`src/rtl/uart_apb_master_if.sv`:
```
// Bus bundle for uart_apb_master: APB master signals plus the TX (s_*) and RX (m_*) byte streams.
// Streams use valid/ready: a byte moves on a rising edge where valid & ready are both 1; the sender holds valid and data stable until then.
interface uart_apb_master_if #(
  parameter int ADDR_WIDTH = 4,
  parameter int DATA_WIDTH = 8
);
  logic [ADDR_WIDTH-1:0] paddr;
  logic                  pselx;
  logic                  penable;
  logic                  pwrite;
  logic [DATA_WIDTH-1:0] pwdata;
  logic                  pready;
  logic [DATA_WIDTH-1:0] prdata;
  logic                  pslverr;

  logic                  s_valid;
  logic                  s_ready;
  logic [DATA_WIDTH-1:0] s_data;

  logic                  m_valid;
  logic                  m_ready;
  logic [DATA_WIDTH-1:0] m_data;

  modport master (
    output paddr, pselx, penable, pwrite, pwdata,
    input  pready, prdata, pslverr,
    input  s_valid, s_data,
    output s_ready,
    output m_valid, m_data,
    input  m_ready
  );

  modport slave (
    input  paddr, pselx, penable, pwrite, pwdata,
    output pready, prdata, pslverr,
    output s_valid, s_data,
    input  s_ready,
    input  m_valid, m_data,
    output m_ready
  );
endinterface

```
`src/rtl/uart_apb_master.sv`:
```
// APB master bridging a TX byte stream to a UART TX register and RX register reads to an RX byte stream.
// Optional pready timeout enabled by defining UART_APB_MASTER_TIMEOUT_EN.
module uart_apb_master #(
  parameter int                    ADDR_WIDTH     = 4,
  parameter int                    DATA_WIDTH     = 8,
  parameter logic [ADDR_WIDTH-1:0] TX_ADDR        = 4'h0,
  parameter logic [ADDR_WIDTH-1:0] RX_ADDR        = 4'h1,
  parameter int                    TIMEOUT_CYCLES = 16
) (
  input  logic                pclk,
  input  logic                prst,
  input  logic                uart_irq,
  uart_apb_master_if.master   bus,
  output logic                err,
  output logic [1:0]          o_dbg_state
);

  typedef enum logic [1:0] {
    IDLE   = 2'd0,
    SETUP  = 2'd1,
    ACCESS = 2'd2
  } state_t;

  state_t                r_state;
  state_t                w_next;
  logic [ADDR_WIDTH-1:0] r_paddr;
  logic                  r_pwrite;
  logic [DATA_WIDTH-1:0] r_pwdata;
  logic [DATA_WIDTH-1:0] r_m_data;
  logic                  r_m_valid;
  logic                  r_err;
  logic                  w_start_rd;
  logic                  w_start_wr;
  logic                  w_done;
  logic                  w_tmo;
  logic                  w_tmo_hit;
  logic                  w_s_ready;

`ifdef UART_APB_MASTER_TIMEOUT_EN
  localparam int CNT_W = $clog2(TIMEOUT_CYCLES + 1);
  logic [CNT_W-1:0] r_tmo_cnt;

  // Hit on the last allowed ACCESS cycle, so a stalled slave sees exactly TIMEOUT_CYCLES of them.
  assign w_tmo_hit = (r_tmo_cnt == CNT_W'(TIMEOUT_CYCLES - 1));

  always_ff @(posedge pclk) begin
    if (prst) begin
      r_tmo_cnt <= '0;
    end else if (w_start_rd || w_start_wr) begin
      r_tmo_cnt <= '0;
    end else if (r_state == ACCESS) begin
      r_tmo_cnt <= r_tmo_cnt + CNT_W'(1);
    end
  end
`else
  logic w_unused_tmo;
  assign w_tmo_hit    = 1'b0;
  assign w_unused_tmo = (TIMEOUT_CYCLES == 0);
`endif

  always_comb begin
    w_next     = r_state;
    w_start_rd = 1'b0;
    w_start_wr = 1'b0;
    w_done     = 1'b0;
    w_tmo      = 1'b0;
    case (r_state)
      IDLE: begin
        // A pending RX byte wins, but only if the previous one has been taken.
        if (uart_irq && !r_m_valid) begin
          w_start_rd = 1'b1;
          w_next     = SETUP;
        end else if (bus.s_valid) begin
          w_start_wr = 1'b1;
          w_next     = SETUP;
        end
      end
      SETUP: w_next = ACCESS;
      ACCESS: begin
        if (bus.pready) begin
          w_done = 1'b1;
          w_next = IDLE;
        end else if (w_tmo_hit) begin
          w_tmo  = 1'b1;
          w_next = IDLE;
        end
      end
      default: w_next = IDLE;
    endcase
  end

  assign w_s_ready = (r_state == IDLE) && !prst && !(uart_irq && !r_m_valid);

  always_ff @(posedge pclk) begin
    if (prst) begin
      r_state   <= IDLE;
      r_paddr   <= '0;
      r_pwrite  <= 1'b0;
      r_pwdata  <= '0;
      r_m_valid <= 1'b0;
      r_m_data  <= '0;
      r_err     <= 1'b0;
    end else begin
      r_state <= w_next;
      r_err   <= (w_done && bus.pslverr) || w_tmo;
      if (w_start_rd) begin
        r_paddr  <= RX_ADDR;
        r_pwrite <= 1'b0;
      end else if (w_start_wr) begin
        r_paddr  <= TX_ADDR;
        r_pwrite <= 1'b1;
        r_pwdata <= bus.s_data;
      end
      if (r_m_valid && bus.m_ready) begin
        r_m_valid <= 1'b0;
      end else if (w_done && !r_pwrite && !bus.pslverr) begin
        r_m_valid <= 1'b1;
        r_m_data  <= bus.prdata;
      end
    end
  end

  assign bus.pselx   = (r_state != IDLE);
  assign bus.penable = (r_state == ACCESS);
  assign bus.paddr   = r_paddr;
  assign bus.pwrite  = r_pwrite;
  assign bus.pwdata  = r_pwdata;
  assign bus.s_ready = w_s_ready;
  assign bus.m_valid = r_m_valid;
  assign bus.m_data  = r_m_data;
  assign err         = r_err;
  assign o_dbg_state = r_state;

endmodule

```
`src/flat_wrapper.sv`:
```
// flat-port wrapper written by rule: the top's interface ports become plain ports
module uart_apb_master_flat 
#(
  parameter int                    ADDR_WIDTH     = 4,
  parameter int                    DATA_WIDTH     = 8,
  parameter logic [ADDR_WIDTH-1:0] TX_ADDR        = 4'h0,
  parameter logic [ADDR_WIDTH-1:0] RX_ADDR        = 4'h1,
  parameter int                    TIMEOUT_CYCLES = 16
)
  (pclk, prst, uart_irq, err, o_dbg_state, bus_paddr, bus_pselx, bus_penable, bus_pwrite, bus_pwdata, bus_pready, bus_prdata, bus_pslverr, bus_s_valid, bus_s_data, bus_s_ready, bus_m_valid, bus_m_data, bus_m_ready);
  uart_apb_master_if #(.ADDR_WIDTH(ADDR_WIDTH), .DATA_WIDTH(DATA_WIDTH)) bus_i ();
  input  logic pclk;
  input  logic prst;
  input  logic uart_irq;
  output logic err;
  output logic [1:0] o_dbg_state;
  output wire logic [$bits(bus_i.paddr)-1:0] bus_paddr;
  output wire logic [$bits(bus_i.pselx)-1:0] bus_pselx;
  output wire logic [$bits(bus_i.penable)-1:0] bus_penable;
  output wire logic [$bits(bus_i.pwrite)-1:0] bus_pwrite;
  output wire logic [$bits(bus_i.pwdata)-1:0] bus_pwdata;
  input wire logic [$bits(bus_i.pready)-1:0] bus_pready;
  input wire logic [$bits(bus_i.prdata)-1:0] bus_prdata;
  input wire logic [$bits(bus_i.pslverr)-1:0] bus_pslverr;
  input wire logic [$bits(bus_i.s_valid)-1:0] bus_s_valid;
  input wire logic [$bits(bus_i.s_data)-1:0] bus_s_data;
  output wire logic [$bits(bus_i.s_ready)-1:0] bus_s_ready;
  output wire logic [$bits(bus_i.m_valid)-1:0] bus_m_valid;
  output wire logic [$bits(bus_i.m_data)-1:0] bus_m_data;
  input wire logic [$bits(bus_i.m_ready)-1:0] bus_m_ready;
  assign bus_paddr = bus_i.paddr;
  assign bus_pselx = bus_i.pselx;
  assign bus_penable = bus_i.penable;
  assign bus_pwrite = bus_i.pwrite;
  assign bus_pwdata = bus_i.pwdata;
  assign bus_i.pready = bus_pready;
  assign bus_i.prdata = bus_prdata;
  assign bus_i.pslverr = bus_pslverr;
  assign bus_i.s_valid = bus_s_valid;
  assign bus_i.s_data = bus_s_data;
  assign bus_s_ready = bus_i.s_ready;
  assign bus_m_valid = bus_i.m_valid;
  assign bus_m_data = bus_i.m_data;
  assign bus_i.m_ready = bus_m_ready;
  uart_apb_master #(.ADDR_WIDTH(ADDR_WIDTH), .DATA_WIDTH(DATA_WIDTH), .TX_ADDR(TX_ADDR), .RX_ADDR(RX_ADDR), .TIMEOUT_CYCLES(TIMEOUT_CYCLES)) u_core (.pclk(pclk), .prst(prst), .uart_irq(uart_irq), .bus(bus_i), .err(err), .o_dbg_state(o_dbg_state));
endmodule
```
`config.mk`:
```
export PLATFORM = ihp-sg13g2
export DESIGN_NAME = uart_apb_master_flat
export DESIGN_NICKNAME = d
export VERILOG_FILES = /design/src/rtl/uart_apb_master_if.sv /design/src/rtl/uart_apb_master.sv /design/src/flat_wrapper.sv
export SDC_FILE = /design/constraint.sdc
export NUM_CORES = 1
export LEC_CHECK = 0
export BUFFER_PORTS_ARGS = -buffer_cell sg13g2_buf_2
export CAP_MARGIN = 20
export CORE_ASPECT_RATIO = 1.25
export CORE_MARGIN = 25
export CORE_UTILIZATION = 30
export DETAILED_ROUTE_END_ITERATION = 6
export PLACE_DENSITY = 0.52
export SLEW_MARGIN = 20
export SYNTH_ARGS = -nofsm -noshare
export SYNTH_HDL_FRONTEND = slang
export SYNTH_SLANG_ARGS = --single-unit
```
`constraint.sdc`:
```
create_clock -name pclk -period 1.2 [get_ports pclk]
set_clock_uncertainty 0.1 [all_clocks]
set_input_delay 0 -clock pclk [delete_from_list [all_inputs] [get_ports pclk]]
set_output_delay 0 -clock pclk [all_outputs]
set_load 0.01 [all_outputs]
```
Yosys cells after proc, flatten, opt, wreduce, memory -nomap -nowiden. Index checks and enable logic that the tools add are counted.

Flip-flop bits (word level): 22. Bits in latches: 0. Bits in writable memories: 0. ROM bits: 0. Input port bits: 23. Output and inout bits: 28. Memories: 0.

Add/sub/neg operators: 0. Multipliers: 0. Divide/modulo/power cells: 0. Order comparisons: 0. Eq/ne operators: 4. Shifts and indexed selects: 0. Mux-type cells: 13. Bitwise operators: 2. Reduce and logical (&&, ||, !) cells: 20.

Operators by type and width (number): two-way mux 1 bit (9); logical AND 1 bit (7); two-way mux 2 bit (3); case mux 2 bit (3 select lines) (1); AND reduction 2 bit (3); zero test 1 bit (5); nonzero test 2 bit (2); OR reduction 2 bit (2); != test 3 bit, second input constant (1); equality test 2 x 1 -> 1 bit, second input constant (1); equality test 2 bit, second input constant (1); zero test 2 bit (1); != test 2 x 1 -> 1 bit, second input constant (1); NOT 1 bit (2).

Logic depth before layout (Yosys ltp). Gate-level depths: netlist (run 1).

Depth in word-level cells: 6. Mapped depth: 4. Mapped depth without buffers: 4.

Least setup slack after synthesis (run 1). Ideal clock, no wire load.

Kind: register to register. From: register u_core.r_state[0], in the netlist u_core.o_dbg_state[0]. To: register u_core.r_m_data[0], in the netlist u_core.bus.m_data[0]. Data arrival time: 0.948 ns. Data required time: 0.978 ns. Path slack: 0.030 ns. Stages on the path, launching flop included: 4. Period minus slack after synthesis: 1.170 ns. Cell sequence: dfrbpq_1 nand3b_1 nor4_2 mux2_1.

Longest elaborated chain between the ends: 5.

RTL lines: start: declaration (RTL line uart_apb_master.sv:24) `state_t r_state;`; start signal: assignment (RTL line uart_apb_master.sv:104) `r_state <= w_next;`; equality test 2 bit (RTL line uart_apb_master.sv:67) `case (r_state)`; two-way mux 1 bit (RTL line uart_apb_master.sv:67); logical AND 1 bit (2 in series) (RTL line uart_apb_master.sv:116) `end else if (w_done && !r_pwrite && !bus.pslverr) begin`; AND reduction 2 bit (no line); end signal: assignment (RTL line uart_apb_master.sv:118) `r_m_data <= bus.prdata;`; end: declaration (RTL line uart_apb_master.sv:29) `logic [DATA_WIDTH-1:0] r_m_data;`.

Every way passes these cells. A chain may end at the register's enable or synchronous reset.

Worst setup path in the final report (run 1).
From: register u_core.r_state[0], in the netlist u_core.o_dbg_state[0]. To: register u_core.r_m_data[3], in the netlist u_core.bus.m_data[3].

The elaborated chain is that of the path after synthesis.

==> results of run 1 <==
[sequential cells by signal (all words and copies together), names as in the netlist]
register / count
u_core.bus.m_data: 8
u_core.bus.m_valid: 1
u_core.bus.paddr: 1
u_core.bus.pwdata: 8
u_core.bus.pwrite: 1
u_core.err: 1
u_core.o_dbg_state: 2
[critical path: stages (launching register included)]
cell,delay (ns)
dfrbpq_1,0.22
nand3b_1,0.18
nor4_2,0.15
buf_2,0.18
mux2_1,0.18
[cells in the final DEF, fill, tap and decap left out, drive strengths merged, types with 2 or more instances in the layout]
master       instances
dfrbpq              22
tiehi               22
buf                 59
tielo                3
nand2b               3
nor2                 2
a21oi                5
inv                  5
nor2b               35
mux2                16
dlygate4sd3         23
nor3                 4
[logic make-up (layout without fill, tap and decap cells)]
| group | Yosys count | in the layout | share of synthesized area, % |
|---|---|---|---|
| multiplexers | 16 | 16 | 14.7 |
| AND/OR/NAND/NOR | 49 | 49 | 23.8 |
| AO/OA/AOI/OAI | 6 | 6 | 2.75 |
| flip-flops | 22 | 22 | 54.5 |
| buffers and inverters | 10 | 87 | 3.49 |
| other | 2 | 25 | 0.735 |
[stage by stage]
step	hold WS (ns)	setup WS (ns)
after floorplan	-0.0124	0.0297
after global placement	0.0713	0.105
after detailed placement	0.0747	0.0832
after CTS	0.0118	0.0706
after global routing	0.0256	0.00419
final	0.0205	0.0788
[layout make-up]
type / instances / area share, %
flip-flops and latches: 22 / 35.5
repair buffers: 77 / 28.3
multi-input cells: 71 / 26.9
tie cells: 25 / 5.98
clock buffers: 5 / 2.39
inverters: 3 / 0.598
clock inverters: 2 / 0.359
[worst max path at each step]
stage,depth (start not counted),slack [ns],to,start
after floorplan,3,0.03,u_core.bus.m_data[0],u_core.o_dbg_state[0]
after global placement,4,0.10,u_core.bus.m_data[7],u_core.o_dbg_state[0]
after detailed placement,4,0.08,u_core.bus.m_data[3],u_core.o_dbg_state[0]
after CTS,4,0.07,u_core.bus.m_data[3],u_core.o_dbg_state[1]
after global routing,4,0.004,u_core.bus.m_data[3],u_core.o_dbg_state[0]
final,4,0.08,u_core.bus.m_data[3],u_core.o_dbg_state[0]
[routing by layer]
layer / part of all wire (%) / track usage [%] / routed length, um
Metal4: 0.24 / 0 / 11
Metal5: 0 / 0 / 0
Metal2: 55 / 9.39 / 2530
Metal3: 45 / 6.00 / 2070
[power by group through the flow]
stage / clock network [mW] / registers (mW) / logic [mW]
finish: 0.327 / 1.04 / 0.209
global route: 0.368 / 1.04 / 0.228
CTS: 0.344 / 1.04 / 0.210
detailed placement: 0 / 1.05 / 0.165
global placement: 0 / 1.05 / 0.163
floorplan: 0 / 1.06 / 0.0897
==> run summary, run 1 <==
tap cells = 0
cell row count = 23
number of global-route vias before repair = 1055
maximum achievable frequency = 0.892 GHz
last weighted congestion value of the routability-driven placer = 0.518
Avg WL per Cell = 22.5 um
pins over their fanout limit = 0
internal power component = 1.31 mW
leading cell types by count after synthesis = nor2b_1, dfrbpq_1, mux2_1
CTS Buf Count = 5
sequential area share after synthesis = 54.5%
number of clock sinks = 22
setup total negative slack = 0 ns
share of final-layout standard cells stronger than drive strength 1 = 28.8%
Resized Gates After CTS = 0
half-perimeter wire length after detailed placement = 3.70 mm
FILL cells = 375
root buffer cell = buf_4
power spent charging and discharging nets = 263 uW
number of H-tree levels = 2
vertical extent of the die = 141 um
R2R Path Start = u_core.o_dbg_state[0]
Worst Hold Launch = uart_irq
power per unit of standard cell area = 519 nW/um^2
number of unique standard cell types used by synthesis = 19
DRC violation total after the first TritonRoute iteration = 13
count of pins on the block boundary = 51
Mapped Avg Cell Area = 18.8 um^2
Bufs on Longest Clock Path = 2
largest net degree at the start of global routing = 9
area share of the largest cell type after synthesis = 54.5%
Die Wd = 123 um
number of antenna cells inserted = 0
Cells after Synth = 105
area used by multi-input combinational logic = 815 um^2
Sequential Power Share = 66.0%
cell count of the worst hold path = 4
power share of the combinational group = 13.3%
utilization after layout = 48.5%
ys flop type = dfrbpq_1
Final Power = 1.58 mW
wire length of the first global-routing pass = 6.94 mm
DRC = 0
area added between synthesis and finish = 53.5%
number of max-slew violations in the final report = 0
Post-Route WL = 4.61 mm
most numerous cell in the Yosys netlist = nor2b_1
core area = 6260 um^2
count of TritonRoute iterations in the first routing pass = 4
endpoint kind of the worst setup timing path = flip-flop
vias per cell = 4.57
flops & latches, synth = 22
Crit path arrival time = 1.10 ns
Sequential cell area = 1080 um^2
Setup-failing EPs final = 0
Worst Setup Path Type = reg2reg
final instance count without filler cells = 205
Worst R2R Setup Slack = 0.08 ns
Synth Warn # = 1
Design Area, Final = 3030 um^2
combined area of all synthesized cells = 1980 um^2
clock tree from TritonCTS = done
run status = complete, no violations
worst hold path endpoint = u_core.bus.paddr[0]
headroom to the max-slew limit = 91.7%
clock slew seen by the registers of the worst setup and hold paths = 0.04 ns
area leader, netlist = dfrbpq_1
placement-stage cell area = 2570 um^2
CP Data Required Time = 1.18 ns
Min Clock Period, post-route = 1.12 ns
slew at the pin closest to its max-slew limit = 0.209 ns
sw frac = 16.7%
setup repair after global routing missed its margin = false
full die area = 17300 um^2
synth top area cells = dfrbpq_1, nor2b_1, mux2_1
number of cells on the worst reg-to-reg path = 4
number of instances in the placed design = 175
initial core utilization = 31.6%
worst min-delay path category = in2reg
leakage power = 220 nW
global-route usage over all layers = 3.74%
maximum resistive drop on vdd = 0.00445 V
residual antenna-violating net count after detailed routing = 0
number of hold violations in the final report = 0
NumNets Final = 228
terminus of the critical flop-to-flop path = u_core.bus.m_data[3]
critical path peak fanout = 8
DR vias = 937
number of buffers inserted to repair setup after CTS = 0
number of buffers added on ports = 47
Max Cap Viol = 0
initial antenna violation count = 0
post-route clock period utilization = 93.4%
insertion delay of the later-clocked pin in the worst-skew pair = 0.19 ns
total of hold buffers inserted after clock tree synthesis = 23
CP startpoint kind = flip-flop
GRT Residual Overflow = 0
share of power burned in the clock network = 20.7%
(Power assumes the default switching activity.)
==> run 2, diff against run 1 <==
==> constraint.sdc (replaced) <==
create_clock -name pclk -period 1.4 [get_ports pclk]
set_clock_uncertainty 0.1 [all_clocks]
set_input_delay 0 -clock pclk [delete_from_list [all_inputs] [get_ports pclk]]
set_output_delay 0 -clock pclk [all_outputs]
set_load 0.01 [all_outputs]
==> run summary, run 2 (same netlist as run 1, synthesis figures left out) <==
run status = complete, no violations
residual antenna-violating net count after detailed routing = 0
number of H-tree levels = 2
total of hold buffers inserted after clock tree synthesis = 24
number of global-route vias before repair = 1028
core area = 6260 um^2
clock tree from TritonCTS = done
most frequent cells in the layout = buf_2, nor2b_1, dlygate4sd3_1
number of cells on the worst reg-to-reg path = 4
number of clock sinks = 22
DRC violation total after the first TritonRoute iteration = 39
cell row count = 23
area added between synthesis and finish = 54.2%
full die area = 17300 um^2
most common cell after layout, fill and taps aside = buf_2
Setup-failing EPs final = 0
DR vias = 932
number of hold violations in the final report = 0
global-route usage over all layers = 3.74%
initial core utilization = 31.6%
Post-Route WL = 4.65 mm
DRC = 0
Final Power = 1.36 mW
Avg WL per Cell = 22.6 um
vias per cell = 4.52
pins over their fanout limit = 0
maximum achievable frequency = 0.834 GHz
CP startpoint kind = flip-flop
initial antenna violation count = 0
critical path peak fanout = 8
Die Wd = 123 um
cell count of the worst hold path = 4
tap cells = 0
Crit path arrival time = 1.18 ns
worst min-delay path category = in2reg
GRT Residual Overflow = 0
share of final-layout standard cells stronger than drive strength 1 = 27.7%
Final WS setup = 0.201 ns
number of buffers inserted to repair setup after CTS = 0
headroom to the max-slew limit = 90.8%
vertical extent of the die = 141 um
Worst Setup Slack post-DPL = 0.190 ns
Max Cap Viol = 0
CTS Buf Count = 5
wire length of the first global-routing pass = 6.93 mm
clock slew seen by the registers of the worst setup and hold paths = 0.05 ns
maximum resistive drop on vdd = 0.00192 V
insertion delay of the later-clocked pin in the worst-skew pair = 0.19 ns
CP Data Required Time = 1.38 ns
leakage power = 215 nW
largest net degree at the start of global routing = 9
Resized Gates After CTS = 0
slew at the pin closest to its max-slew limit = 0.231 ns
setup total negative slack = 0 ns
NumNets Final = 229
half-perimeter wire length after detailed placement = 3.69 mm
root buffer cell = buf_4
Bufs on Longest Clock Path = 2
setup repair after global routing missed its margin = false
count of pins on the block boundary = 51
post-route clock period utilization = 85.6%
power per unit of standard cell area = 445 nW/um^2
endpoint kind of the worst setup timing path = flip-flop
last weighted congestion value of the routability-driven placer = 0.525
Min Clock Period, post-route = 1.20 ns
number of max-slew violations in the final report = 0
number of buffers added on ports = 47
Worst Setup Path Type = reg2reg
number of antenna cells inserted = 0
count of TritonRoute iterations in the first routing pass = 4
run 2: per-stage QoR:
stage	utilization (%)	hold slack (ns)	std cells	instance area, um^2
detailed placement	41.1	0.0792	175	2570
floorplan	-	-0.0124	128	2140
global route	48.7	0.0377	206	3050
global placement	41.1	0.0717	175	2570
finish	48.7	0.0116	206	3050
CTS	48.7	0.00650	206	3050
run 2: layout make-up:
class | count | area (um^2)
tie | 25 | 181
sequential | 22 | 1080
inverter | 3 | 18.1
fill | 395 | 3210
multi-input combinational | 71 | 815
timing repair buffer | 78 | 871
clock buffer | 5 | 72.6
clock inverter | 2 | 10.9
run 2: final timing paths:
check	startpoint	end	slack, ns
max reg2reg	u_core.o_dbg_state[0]	u_core.bus.m_data[2]	0.20
min reg2reg	u_core.bus.paddr[0]	u_core.bus.paddr[0]	0.22
max	u_core.o_dbg_state[0]	u_core.bus.m_data[2]	0.20
min	uart_irq	u_core.bus.paddr[0]	0.01
run 2: worst max-delay path: stages, from the launching register on:
cell      delay (ns)
dfrbpq_1        0.21
nand3b_1        0.17
nor4_2          0.15
buf_1           0.24
mux2_1          0.21
run 2: routing by layer:
layer,part of all wire (%),GRT usage [%],vias up,wire length [um]
Metal5,0,0,-,0
Metal1,-,-,533,-
Metal3,46,6.02,6,2120
Metal4,0.24,0,0,11
Metal2,54,9.36,393,2520
run 2: power breakdown:
part	internal (mW)	total, mW	switching [mW]
Sequential	0.880	0.890	0.0100
Combinational	0.109	0.180	0.0710
Clock	0.136	0.284	0.148
Total	1.13	1.36	0.229
